## src/rtl/rle_dec_if.sv

```systemverilog
// Ready/valid stream bundle used for both the compressed input and the expanded output.
interface rle_dec_if #(
  parameter int unsigned DW = 32
) ();
  logic          valid;
  logic [DW-1:0] data;
  logic          ready;

  modport master (output valid, output data, input ready);
  modport slave  (input valid, input data, output ready);
endinterface

```

## src/rtl/rle_dec.sv

```systemverilog
// Run-length decoder: expands value/count word streams back into one word per sample.
module rle_dec #(
  parameter int unsigned DW = 32,
  parameter int unsigned CW = 32
) (
  input  logic          clk,
  input  logic          rst_n,
  input  logic          enable,
  input  logic          arm,
  input  logic [3:0]    disabledGroups,
  rle_dec_if.slave      sti,
  rle_dec_if.master     sto,
  output logic          busy,
  output logic          err_orphan,
  output logic [CW-1:0] sample_cnt
);

  typedef enum logic [1:0] {StEmpty, StHold, StRepeat} state_e;

  state_e        state_q, state_d;
  logic [DW-1:0] held_q, held_d;
  logic [DW-1:0] rpt_q, rpt_d;
  logic          sto_valid_q, sto_valid_d;
  logic [DW-1:0] sto_data_q, sto_data_d;
  logic          err_q, err_d;
  logic [CW-1:0] cnt_q, cnt_d;

  logic [2:0]    n_en;
  logic [4:0]    fpos;
  logic [DW-1:0] val_mask;
  logic [DW-1:0] masked;
  logic          is_cnt;
  logic          slot_free;
  logic          accept;

  // Flag position and field mask derived from the number of enabled groups.
  always_comb begin
    n_en = 3'(!disabledGroups[0]) + 3'(!disabledGroups[1]) +
           3'(!disabledGroups[2]) + 3'(!disabledGroups[3]);
    case (n_en)
      3'd1:    fpos = 5'd7;
      3'd2:    fpos = 5'd15;
      default: fpos = 5'd31;
    endcase
    val_mask = (DW'(1) << fpos) - DW'(1);
    masked   = sti.data & val_mask;
    is_cnt   = sti.data[fpos];
  end

  assign slot_free = !sto_valid_q || sto.ready;
  assign sti.ready = slot_free && (state_q != StRepeat) && !arm;
  assign accept    = sti.valid && sti.ready;

  // Next-state: arm clear, repeat expansion, word classification and sample counting.
  always_comb begin
    state_d     = state_q;
    held_d      = held_q;
    rpt_d       = rpt_q;
    sto_valid_d = sto_valid_q;
    sto_data_d  = sto_data_q;
    err_d       = err_q;
    cnt_d       = cnt_q;

    if (sto_valid_q && sto.ready && (cnt_q != '1)) cnt_d = cnt_q + CW'(1);
    if (slot_free) sto_valid_d = 1'b0;

    if (arm) begin
      state_d     = StEmpty;
      rpt_d       = '0;
      sto_valid_d = 1'b0;
      err_d       = 1'b0;
      cnt_d       = '0;
    end else if (state_q == StRepeat) begin
      if (slot_free) begin
        sto_valid_d = 1'b1;
        sto_data_d  = held_q;
        rpt_d       = rpt_q - DW'(1);
        if (rpt_q == DW'(1)) state_d = StHold;
      end
    end else if (accept) begin
      if (!enable) begin
        // Pass-through: raw word, state untouched.
        sto_valid_d = 1'b1;
        sto_data_d  = sti.data;
      end else if (!is_cnt) begin
        held_d      = masked;
        sto_valid_d = 1'b1;
        sto_data_d  = masked;
        state_d     = StHold;
      end else if (state_q == StEmpty) begin
        err_d = 1'b1;
      end else if (masked != '0) begin
        rpt_d   = masked;
        state_d = StRepeat;
      end
    end
  end

  // State and output registers.
  always_ff @(posedge clk or negedge rst_n) begin
    if (!rst_n) begin
      state_q     <= StEmpty;
      held_q      <= '0;
      rpt_q       <= '0;
      sto_valid_q <= 1'b0;
      sto_data_q  <= '0;
      err_q       <= 1'b0;
      cnt_q       <= '0;
    end else begin
      state_q     <= state_d;
      held_q      <= held_d;
      rpt_q       <= rpt_d;
      sto_valid_q <= sto_valid_d;
      sto_data_q  <= sto_data_d;
      err_q       <= err_d;
      cnt_q       <= cnt_d;
    end
  end

  assign sto.valid  = sto_valid_q;
  assign sto.data   = sto_data_q;
  assign busy       = (state_q == StRepeat);
  assign err_orphan = err_q;
  assign sample_cnt = cnt_q;

endmodule

```

## src/flat_wrapper.sv

```systemverilog
// flat-port wrapper written by rule: the top's interface ports become plain ports
module rle_dec_flat 
#(
  parameter int unsigned DW = 32,
  parameter int unsigned CW = 32
)
  (clk, rst_n, enable, arm, disabledGroups, busy, err_orphan, sample_cnt, sti_valid, sti_data, sti_ready, sto_valid, sto_data, sto_ready);
  rle_dec_if #(.DW(DW)) sti_i ();
  rle_dec_if #(.DW(DW)) sto_i ();
  input  logic clk;
  input  logic rst_n;
  input  logic enable;
  input  logic arm;
  input  logic [3:0] disabledGroups;
  output logic busy;
  output logic err_orphan;
  output logic [CW-1:0] sample_cnt;
  input wire logic [$bits(sti_i.valid)-1:0] sti_valid;
  input wire logic [$bits(sti_i.data)-1:0] sti_data;
  output wire logic [$bits(sti_i.ready)-1:0] sti_ready;
  output wire logic [$bits(sto_i.valid)-1:0] sto_valid;
  output wire logic [$bits(sto_i.data)-1:0] sto_data;
  input wire logic [$bits(sto_i.ready)-1:0] sto_ready;
  assign sti_i.valid = sti_valid;
  assign sti_i.data = sti_data;
  assign sti_ready = sti_i.ready;
  assign sto_valid = sto_i.valid;
  assign sto_data = sto_i.data;
  assign sto_i.ready = sto_ready;
  rle_dec #(.DW(DW), .CW(CW)) u_core (.clk(clk), .rst_n(rst_n), .enable(enable), .arm(arm), .disabledGroups(disabledGroups), .sti(sti_i), .sto(sto_i), .busy(busy), .err_orphan(err_orphan), .sample_cnt(sample_cnt));
endmodule
```

## config.mk

```make
export PLATFORM = asap7
export DESIGN_NAME = rle_dec_flat
export DESIGN_NICKNAME = d
export VERILOG_FILES = /design/src/rtl/rle_dec_if.sv /design/src/rtl/rle_dec.sv /design/src/flat_wrapper.sv
export SDC_FILE = /design/constraint.sdc
export NUM_CORES = 1
export LEC_CHECK = 0
export BUFFER_PORTS_ARGS = -buffer_cell BUFx2_ASAP7_75t_R
export CAP_MARGIN = 10
export CORE_ASPECT_RATIO = 1.75
export CORE_MARGIN = 2
export CORE_UTILIZATION = 45
export CORNER = TC
export CTS_CLUSTER_SIZE = 12
export DETAILED_ROUTE_END_ITERATION = 8
export HOLD_SLACK_MARGIN = 6.0
export PLACE_DENSITY = 0.65
export SKIP_LAST_GASP = 1
export SLEW_MARGIN = 30
export SYNTH_ARGS = -nofsm -noshare
export SYNTH_HDL_FRONTEND = slang
export SYNTH_SLANG_ARGS = --single-unit
```

## constraint.sdc

```tcl
# times in ps, capacitances in fF
create_clock -name clk -period 629 [get_ports clk]
set_input_delay 94.35 -clock clk [delete_from_list [all_inputs] [get_ports clk]]
set_output_delay 94.35 -clock clk [all_outputs]
set_load 1 [all_outputs]
```

==> reports/metrics.cfg, run 1 <==
[logic_synthesis]
synth_area_um2 = 112
ys_warn_count = 1
async_flop_share_pct = 100
ys_top_cells_by_area = DFFASRHQNx1, AO32x1, INVx1
synth_seq_cells = 131
netlist_top_cells_count = INVx1, DFFASRHQNx1, AO32x1, AND3x1, AO21x1
synth_top_area_cell = DFFASRHQNx1
syn_inst = 828
synthFlopType = DFFASRHQNx1
yosysSeqAreaShare_pct = 44.4
synth.avg_cell_area_um2 = 0.135
synth_cell_types = 41
yosysMostFrequentCell = INVx1
yosysTopAreaCellShare_pct = 44.4

[worst_setup_path]
worstSetupPathType = flop to primary output
critPathMaxFanout = 27
crit_arrival_ps = 408
reg2regPathDepth = 6
critPathLaunchType = flop
cp-end-kind = primary output
r2r_end = u_core.rpt_q[10]
rrSetupSlack_ps = 195
cp.required_ps = 535
reg2reg_from = u_core.state_q[0]

[cells_and_area]
fin_nets = 1093
final_area_um2 = 133
synthToLayoutAreaGrowth_pct = 18.4
layout-drive-gt1-share_pct = 24.6
n_antenna_cell = 0
nFillCells = 1398

[die]
rows = 76
die_area_um2 = 396
die_height_um = 24.9
die_x_um = 15.9
start_util_pct = 46.1
io_pins = 110
core_area_um2 = 243

[placed_design]
port_buffers = 109
gp_congestion = 0.563
dpl_cell_area_um2 = 127
dp_hpwl_mm = 2.10

[timing]
setup_viol = 0
layout_min_cycle_time_ps = 502
tns_ps = 0
clock-skew-final_ps = 5.70
finalMaxSlewViolations = 0
rsz0062_at_grt = false
slew_headroom_pct = 23.1
worstMarginPinSlew_ps = 246
hold_viol_final = 0
max_clock_freq_ghz = 1.99
period_share_pct = 79.8

[drt]
drt-m2-wl_um = 967
wl_m4_um = 277
drc = 0
ant_nets = 0
m3_length_mm = 1.48
num_vias = 8727
firstDrtPassIters = 4
drt-total-wl_mm = 2.83
wire_per_inst_um = 2.33
vias_per_cell = 7.19
drtIter0Drc = 275

[cts]
clk_pin_slew_worst_paths_ps = 14
cts.repair.resized = 0
htree_levels = 4
numCtsBuffers = 17
ctsRootBufferMaster = BUFx4
clk_latency_ps = 87
clockBufferDepth = 2
cts_num_sinks = 131
postCtsSetupRepairBufs = 0
cts_tree = done
cts_hold_buf = 0

[run]
max_cap_viol_count = 0

[global_routing]
grt_use_total_pct = 8.68
grt_max_degree = 85
overflow = 0
grt_pass1_vias = 7659
grt_pass1_wl_mm = 4.32

[power_and_ir_drop]
powerDensity_nw_per_um2 = 8200
p_leak_uw = 0.0892
peakVddDrop_mv = 2.15

[hold_path]
hold_path.class = input pin to async pin

[run_status]
outcome = finished, final reports clean

cells by family after synthesis:
family                     share of synthesized area [%]
and+or+nand+nor                                     23.3
xor gates and xnor gates                            2.18
other                                             0.0391
DFF                                                 44.4
adders and majority gates                          0.182
buffers and inverters                               8.82
AOI/OAI and AO/OA                                   21.1
final cells by class:
class	instances	area, um^2	share of cell area (%)
multi-input cells	512	52.3	39.5
flip-flops and latches	131	49.7	37.5
repair buffers	123	9.37	7.08
inverters	134	5.88	4.43
tie cells	131	5.73	4.32
clock buffers	28	4.97	3.75
well taps	152	4.43	3.35
clock inverters	2	0.146	0.110
critical path, stage by stage (launching register included):
cell and delay [ps]:
DFFASRHQNx1 99, NAND2x1 55, BUFx3 58, INVx1 24, BUFx3 45, BUFx2 34
where the power goes:
part | leakage, uW | internal, uW | switching, uW
combinational | 0.0609 | 209 | 234
sequential | 0.0209 | 324 | 65.0
clock | 0.00733 | 159 | 94.6
placed cells by master, fill, tap and decap left out, types with 2 or more instances in the layout:
cell type and count:
NOR2x1 35, NAND2x1 54, OR3x1 44, AO21x1 60, INVx1 133, XNOR2x2 12, DFFASRHQNx1 131, AND3x1 61
OAI22x1 4, AO221x1 2, OR4x1 13, AOI21x1 11, OA211x2 4, NOR3x1 4, AO32x1 62, INVx3 2
BUFx2 112, TIEHIx1 131, NAND3x1 2, BUFx6f 3, AND4x1 18, OR5x1 6, BUFx8 4, OA21x2 43
AND5x2 2, AND2x2 28, XNOR2x1 2, BUFx3 11, BUFx10 19, AOI22x1 6, BUFx4 2, OR2x2 10
AO22x1 4, OAI21x1 15
per-layer routing:
| layer | GRT usage, % | share of wire (%) |
|---|---|---|
| M7 | 0 | 0 |
| M6 | 0 | 0 |
| M2 | 18.7 | 34 |
| M5 | 2.78 | 3.8 |
| M4 | 2.25 | 9.8 |
| M3 | 18.4 | 52 |
sequential cells by signal (all words and copies together), names as in the netlist:
signal / flops
u_core.sto.valid: 1
u_core.err_orphan: 1
u_core.sto.data: 32
u_core.sample_cnt: 32
u_core.state_q: 2
u_core.held_q: 31
u_core.rpt_q: 32
worst max-delay path by stage:
stage / cells after the start / start / end / slack (ps)
floorplan: 10 / disabledGroups[1] / u_core.rpt_q[23] / 140
global placement: 10 / disabledGroups[1] / u_core.held_q[9] / 86
detailed placement: 10 / disabledGroups[1] / u_core.held_q[24] / 79
CTS: 5 / u_core.state_q[0] / busy / 127
global route: 6 / u_core.state_q[1] / busy / 107
finish: 5 / u_core.state_q[0] / busy / 127
per-stage QoR:
step	total power (uW)	cells	utilization, %	hold WS, ps	setup slack, ps
after floorplan	741	958	-	58.3	140
after global placement	833	1183	52.5	61.8	86.0
after detailed placement	834	1183	52.5	61.7	78.6
after CTS	1090	1213	54.6	26.9	127
after global routing	1120	1213	54.6	22.6	107
final	1090	1213	54.6	27.8	127
(Power assumes the default switching activity.)
==> run 2, diff against run 1 <==
==> constraint.sdc (replaced) <==
# times in ps, capacitances in fF
create_clock -name clk -period 490 [get_ports clk]
set_input_delay 73.5 -clock clk [delete_from_list [all_inputs] [get_ports clk]]
set_output_delay 73.5 -clock clk [all_outputs]
set_load 1 [all_outputs]
==> run 2 against run 1 <==
- register-to-register slack worse by 74 ps
- count of clock-buffer cells in the layout is 2 lower
- critical path depth up 1
- combinational power up 33%
- clock skew shrank 0.060 ps
- largest cell class unchanged
==> reports/metrics.cfg, run 2 (synthesized netlist as in run 1, its figures left out) <==
[power_and_ir_drop]
p_leak_uw = 0.0941  ; +5.6%
powerDensity_nw_per_um2 = 10400  ; +27%
peakVddDrop_mv = 2.63  ; +22%

[timing]
hold_viol_final = 0  ; unchanged
max_clock_freq_ghz = 2.40
layout_min_cycle_time_ps = 416
tns_ps = 0  ; unchanged
clock-skew-final_ps = 5.64  ; -0.0602 ps
finalMaxSlewViolations = 0  ; unchanged
rsz0062_at_grt = false
worstMarginPinSlew_ps = 84.7  ; -161 ps
slew_headroom_pct = 73.5  ; +50 points
period_share_pct = 84.9
setup_viol = 0  ; unchanged

[global_routing]
grt_pass1_vias = 7759  ; +1.3%
grt_use_total_pct = 8.74  ; +0.056 points
overflow = 0  ; unchanged
grt_max_degree = 87  ; +2.4%
grt_pass1_wl_mm = 4.34  ; +0.49%

[cells_and_area]
n_antenna_cell = 0  ; unchanged
layout-drive-gt1-share_pct = 26.1  ; +1.5 points
layout.cells.most_common = INVx1
fin_nets = 1115  ; +2.0%
synthToLayoutAreaGrowth_pct = 21.1
final_cell_mix = INVx1, DFFASRHQNx1, TIEHIx1
final_area_um2 = 135  ; +2.2%
fin_util_pct = 55.8  ; +1.2 points

[cts]
ctsRootBufferMaster = BUFx4
htree_levels = 4  ; unchanged
clockBufferDepth = 2  ; unchanged
cts_num_sinks = 131  ; unchanged
cts_tree = done
clk_pin_slew_worst_paths_ps = 15  ; about the same
clk_latency_ps = 86  ; about the same
numCtsBuffers = 17  ; unchanged

[worst_setup_path]
crit_end = busy
startpoint = u_core.state_q[1]
worstSetupPathType = flop to primary output
reg2regPathDepth = 8  ; +2
critPathMaxFanout = 22  ; -19%
crit_arrival_ps = 342  ; -65 ps
rrSetupSlack_ps = 120  ; -74 ps
critPathLaunchType = flop
r2r_end = u_core.state_q[0]
cp.required_ps = 417  ; -118 ps
reg2reg_from = u_core.state_q[0]
cp-end-kind = primary output

[die]
io_pins = 110  ; unchanged
die_x_um = 15.9  ; unchanged
die_height_um = 24.9  ; unchanged
rows = 76  ; unchanged
die_area_um2 = 396  ; unchanged
start_util_pct = 46.1  ; unchanged
core_area_um2 = 243  ; unchanged

[drt]
firstDrtPassIters = 6  ; +2
drt-total-wl_mm = 2.88  ; +1.8%
drc = 0  ; unchanged
ant_nets = 0  ; unchanged
drtIter0Drc = 288  ; +4.7%
wire_per_inst_um = 2.34  ; about the same
vias_per_cell = 7.14  ; -0.74%
num_vias = 8812  ; +0.97%

[run_status]
outcome = finished, final reports clean

[placed_design]
dp_hpwl_mm = 2.17  ; +3.0%
dpl_cell_area_um2 = 129  ; +1.6%
port_buffers = 109  ; unchanged
gp_congestion = 0.577  ; +2.5%

[hold_path]
hold_path.class = input pin to flop

[run]
max_cap_viol_count = 0  ; unchanged

## run 2: cell count changes in the layout (fill, tap and decap cells not counted), sizes merged
cell / delta
INV: +1
BUF: +20
## run 2: how the worst min path moves through the flow
stage | depth (start not counted) | startpoint | to
after floorplan | 0 | rst_n | u_core.err_orphan
after global placement | 1 | u_core.rpt_q[19] | u_core.rpt_q[19]
after detailed placement | 1 | u_core.rpt_q[19] | u_core.rpt_q[19]
after CTS | 2 | sti_data[6] | u_core.held_q[6]
after global routing | 2 | sti_data[6] | u_core.held_q[6]
final | 2 | sti_data[6] | u_core.held_q[6]
## run 2: final cells by class
type / count / area [um^2]
repair buffers: 145 / 12.4
inverters: 134 / 5.88
clock inverters: 3 / 0.219
tie cells: 131 / 5.73
flip-flops and latches: 131 / 49.7
clock buffers: 26 / 4.77
fillers: 1398 / 107
multi-input cells: 512 / 52.3
well taps: 152 / 4.43
## run 2: power by group
| group | switching, uW | internal, uW |
|---|---|---|
| Combinational | 306 | 283 |
| Sequential | 84.2 | 416 |
| Clock | 122 | 198 |
## run 2: repair_timing
item / CTS / global route
gates resized for setup: 0 / 0
hold buffers: 0 / 2
hold endpoints to repair: 0 / 7
setup buffers: 0 / 0
## run 2: metal layers
layer / share of wire, % / track usage (%) / wire (um) / vias up
M1: - / - / - / 3227
M2: 33 / 18.2 / 961 / 4931
M3: 53 / 19.0 / 1530 / 583
M4: 10 / 2.61 / 300 / 71
M5: 3.1 / 2.47 / 90 / 0
M6: 0 / 0 / 0 / 0
M7: 0 / 0 / 0 / -
## run 2: critical path, stage by stage (launching register included)
cell and delay (ps):
DFFASRHQNx1 66, INVx1 32, NAND2x1 20, BUFx3 36, INVx1 18, BUFx3 44
BUFx2 33
## run 2: stage by stage
step           total power, uW  hold slack (ps)  setup slack (ps)  instances
6_report                  1410             14.5              74.2       1234
5_1_grt                   1460             9.61              62.1       1234
4_1_cts                   1410             10.4              76.3       1230
3_5_place_dp              1090             60.8              55.1       1201
3_3_place_gp              1090             61.4              61.4       1201
2_1_floorplan              951             52.3              21.5        958
==> run 3, diff against run 2 <==
--- a/config.mk
+++ b/config.mk
@@ -5,6 +5,7 @@
 export SDC_FILE = /design/constraint.sdc
 export NUM_CORES = 1
 export LEC_CHECK = 0
+export ABC_AREA = 1
 export BUFFER_PORTS_ARGS = -buffer_cell BUFx2_ASAP7_75t_R
 export CAP_MARGIN = 10
 export CORE_ASPECT_RATIO = 1.75
==> constraint.sdc (replaced) <==
# times in ps, capacitances in fF
create_clock -name clk -period 386 [get_ports clk]
set_input_delay 57.9 -clock clk [delete_from_list [all_inputs] [get_ports clk]]
set_output_delay 57.9 -clock clk [all_outputs]
set_load 1 [all_outputs]
==> run 3 against run 2 <==
- utilization rose by 1.0 points
- critical endpoint is now u_core.rpt_q[14]
- worst setup slack worse by 69 ps
- sequential power is 19% higher
- global-route usage rose by 0.51 points
- sequential cell count unchanged
- clock power increased by 71%
- combinational power grew 67%
==> reports/metrics.cfg, run 3 <==
[logic_synthesis]
synth.avg_cell_area_um2 = 0.124  ; -8.4%
syn_inst = 1050  ; +27%
synth_top_area_cell = DFFASRHQNx1
synth_area_um2 = 130  ; +16%
yosysTopAreaCellShare_pct = 38.2  ; -6.2 points
yosysMostFrequentCell = INVx1
async_flop_share_pct = 100  ; unchanged
ys_warn_count = 1  ; unchanged
yosysSeqAreaShare_pct = 38.2  ; -6.2 points
synthFlopType = DFFASRHQNx1
ys_top_cells_by_area = DFFASRHQNx1, AO21x1, NAND2x1
synth_seq_cells = 131  ; unchanged
netlist_top_cells_count = INVx1, AO21x1, DFFASRHQNx1, NAND2x1, NOR2x1
synth_cell_types = 36  ; -12%

[timing]
layout_min_cycle_time_ps = 380
tns_ps = 0  ; unchanged
clock-skew-final_ps = 9.82  ; +4.18 ps
hold_viol_final = 0  ; unchanged
rsz0062_at_grt = false
setup_viol = 0  ; unchanged
max_clock_freq_ghz = 2.63
period_share_pct = 98.6
finalMaxSlewViolations = 0  ; unchanged
worstMarginPinSlew_ps = 180  ; +95.0 ps
slew_headroom_pct = 43.8  ; -30 points

[drt]
drtIter0Drc = 196  ; -32%
vias_per_cell = 6.65  ; -6.8%
ant_nets = 0  ; unchanged
drt-m2-wl_mm = 1.08  ; +12%
firstDrtPassIters = 5  ; -1
wl_m4_um = 289  ; -3.7%
drc = 0  ; unchanged
drt-total-wl_mm = 3.36  ; +17%
wire_per_inst_um = 2.22  ; -5.0%
m3_length_mm = 1.90  ; +24%
top_layer = M5
num_vias = 10100  ; +14%

[power_and_ir_drop]
peakVddDrop_mv = 5.19  ; +98%
fin_total_pwr_uw = 2130  ; +51%
powerDensity_nw_per_um2 = 13300  ; +27%
p_leak_uw = 0.119  ; +27%

[die]
die_height_um = 26.5  ; +6.5%
die_area_um2 = 446  ; +13%
rows = 82  ; +7.9%
start_util_pct = 46.1  ; about the same
die_x_um = 16.8  ; +5.8%
io_pins = 110  ; unchanged
core_area_um2 = 282  ; +16%

[worst_setup_path]
crit_arrival_ps = 435  ; +92 ps
critPathLaunchType = input pin
critPathMaxFanout = 22  ; unchanged
cp.required_ps = 440  ; +24 ps
cp-end-kind = flop
worstSetupPathType = input pin to flop

[placed_design]
dpl_cell_area_um2 = 153  ; +18%
dp_hpwl_mm = 2.68  ; +24%
port_buffers = 109  ; unchanged
gp_congestion = 0.596  ; +3.2%

[run_status]
outcome = finished, final reports clean

[global_routing]
grt_pass1_wl_mm = 5.17  ; +19%
grt_pass1_vias = 9597  ; +24%
grt_use_total_pct = 9.25  ; +0.51 points
overflow = 0  ; unchanged
grt_max_degree = 52  ; -40%

[hold_path]
hold_path.class = input pin to flop

[cts]
cts_tree = done
cts_num_sinks = 131  ; unchanged
clk_pin_slew_worst_paths_ps = 12  ; -2 ps
numCtsBuffers = 17  ; unchanged
clockBufferDepth = 2  ; unchanged
clk_latency_ps = 82  ; -4 ps
ctsRootBufferMaster = BUFx8
htree_levels = 4  ; unchanged

[cells_and_area]
final_area_um2 = 160  ; +18%
synthToLayoutAreaGrowth_pct = 23.3
fin_nets = 1381  ; +24%
layout.cells.most_common = INVx1
final_cell_mix = INVx1, AO21x1, DFFASRHQNx1, TIEHIx1, BUFx2
layout-drive-gt1-share_pct = 24.9  ; -1.1 points
n_antenna_cell = 0  ; unchanged
nFillCells = 1577  ; +13%

[run]
max_cap_viol_count = 0  ; unchanged

[run 3: cell count changes in the layout (fill, tap and decap cells not counted), sizes merged, moves of 25 or more]
cell   change
OAI21     +42
BUF       +35
INV       +61
NAND2     +44
OA21      -25
AO21      +81
AO32      -60
OR3       -25
NOR2      +50
AND2      +33
[run 3: timing repair]
action / CTS / global route
setup buffers: 0 / 1
hold buffers: 1 / 1
hold endpoints to repair: 20 / 1
endpoints found under the setup margin: 0 / 50
resized for setup: 0 / 2
[run 3: worst max-delay path: stages]
cell	delay [ps]
BUFx2	23
CKINVDCx8	9
FAx1	51
BUFx3	26
BUFx6f	21
NOR2x1	23
INVx2	14
NAND3x1	20
NAND2x1	12
AOI21x1	27
AOI21x1	16
OAI21x1	21
NOR2x2	25
BUFx12f	27
AO21x1	33
NAND2x1	11
[run 3: final timing paths]
path	start	to	slack [ps]	cells after the start
worst max-delay path	disabledGroups[1]	u_core.rpt_q[14]	6	16
worst min-delay path	sti_data[0]	u_core.held_q[0]	17	3
worst max register to register	u_core.sample_cnt[2]	u_core.sample_cnt[27]	20	13
worst min register to register	u_core.rpt_q[19]	u_core.rpt_q[19]	58	1
max in group asynchronous	rst_n	u_core.rpt_q[29]	248	4
min in group asynchronous	rst_n	u_core.sample_cnt[18]	22	3
[run 3: per-stage QoR]
step,setup WS [ps],util (%),hold slack (ps),std cells
2_1_floorplan,-37.2,-,36.7,1180
3_3_place_gp,-68.2,54.1,57.3,1480
3_5_place_dp,-74.5,54.1,57.6,1480
4_1_cts,5.06,56.7,9.88,1513
5_1_grt,1.39,56.8,12.4,1515
6_report,5.53,56.8,16.6,1515
[run 3: power breakdown]
part,internal [uW],switching [uW]
registers,518,77.8
clock network,340,208
logic,447,536
[run 3: per-layer routing]
metal,track usage (%),vias up
M1,-,3834
M5,2.50,0
M6,0,0
M4,3.16,67
M3,21.6,509
M7,0,-
M2,17.1,5672
[run 3: kinds of logic (layout without fill, tap and decap cells)]
group | Yosys count | in the layout | synth area share (%)
adder cells (fa/ha/maj) | 1 | 1 | 0.157
AO/OA/AOI/OAI | 282 | 282 | 22.6
AND/OR/NAND/NOR | 381 | 381 | 27.4
XOR/XNOR | 19 | 19 | 2.34
buffers and inverters | 235 | 406 | 9.29
other | 1 | 131 | 0.0337
flip-flops | 131 | 131 | 38.2
[run 3: layout make-up]
class	count	area [um^2]	share of cell area (%)
clock buffers	20	5.89	3.68
tie cells	131	5.73	3.58
inverters	188	8.84	5.51
multi-input cells	683	68.3	42.6
clock inverters	12	1.37	0.855
well taps	164	4.78	2.98
repair buffers	186	15.7	9.80
flip-flops and latches	131	49.7	31.0
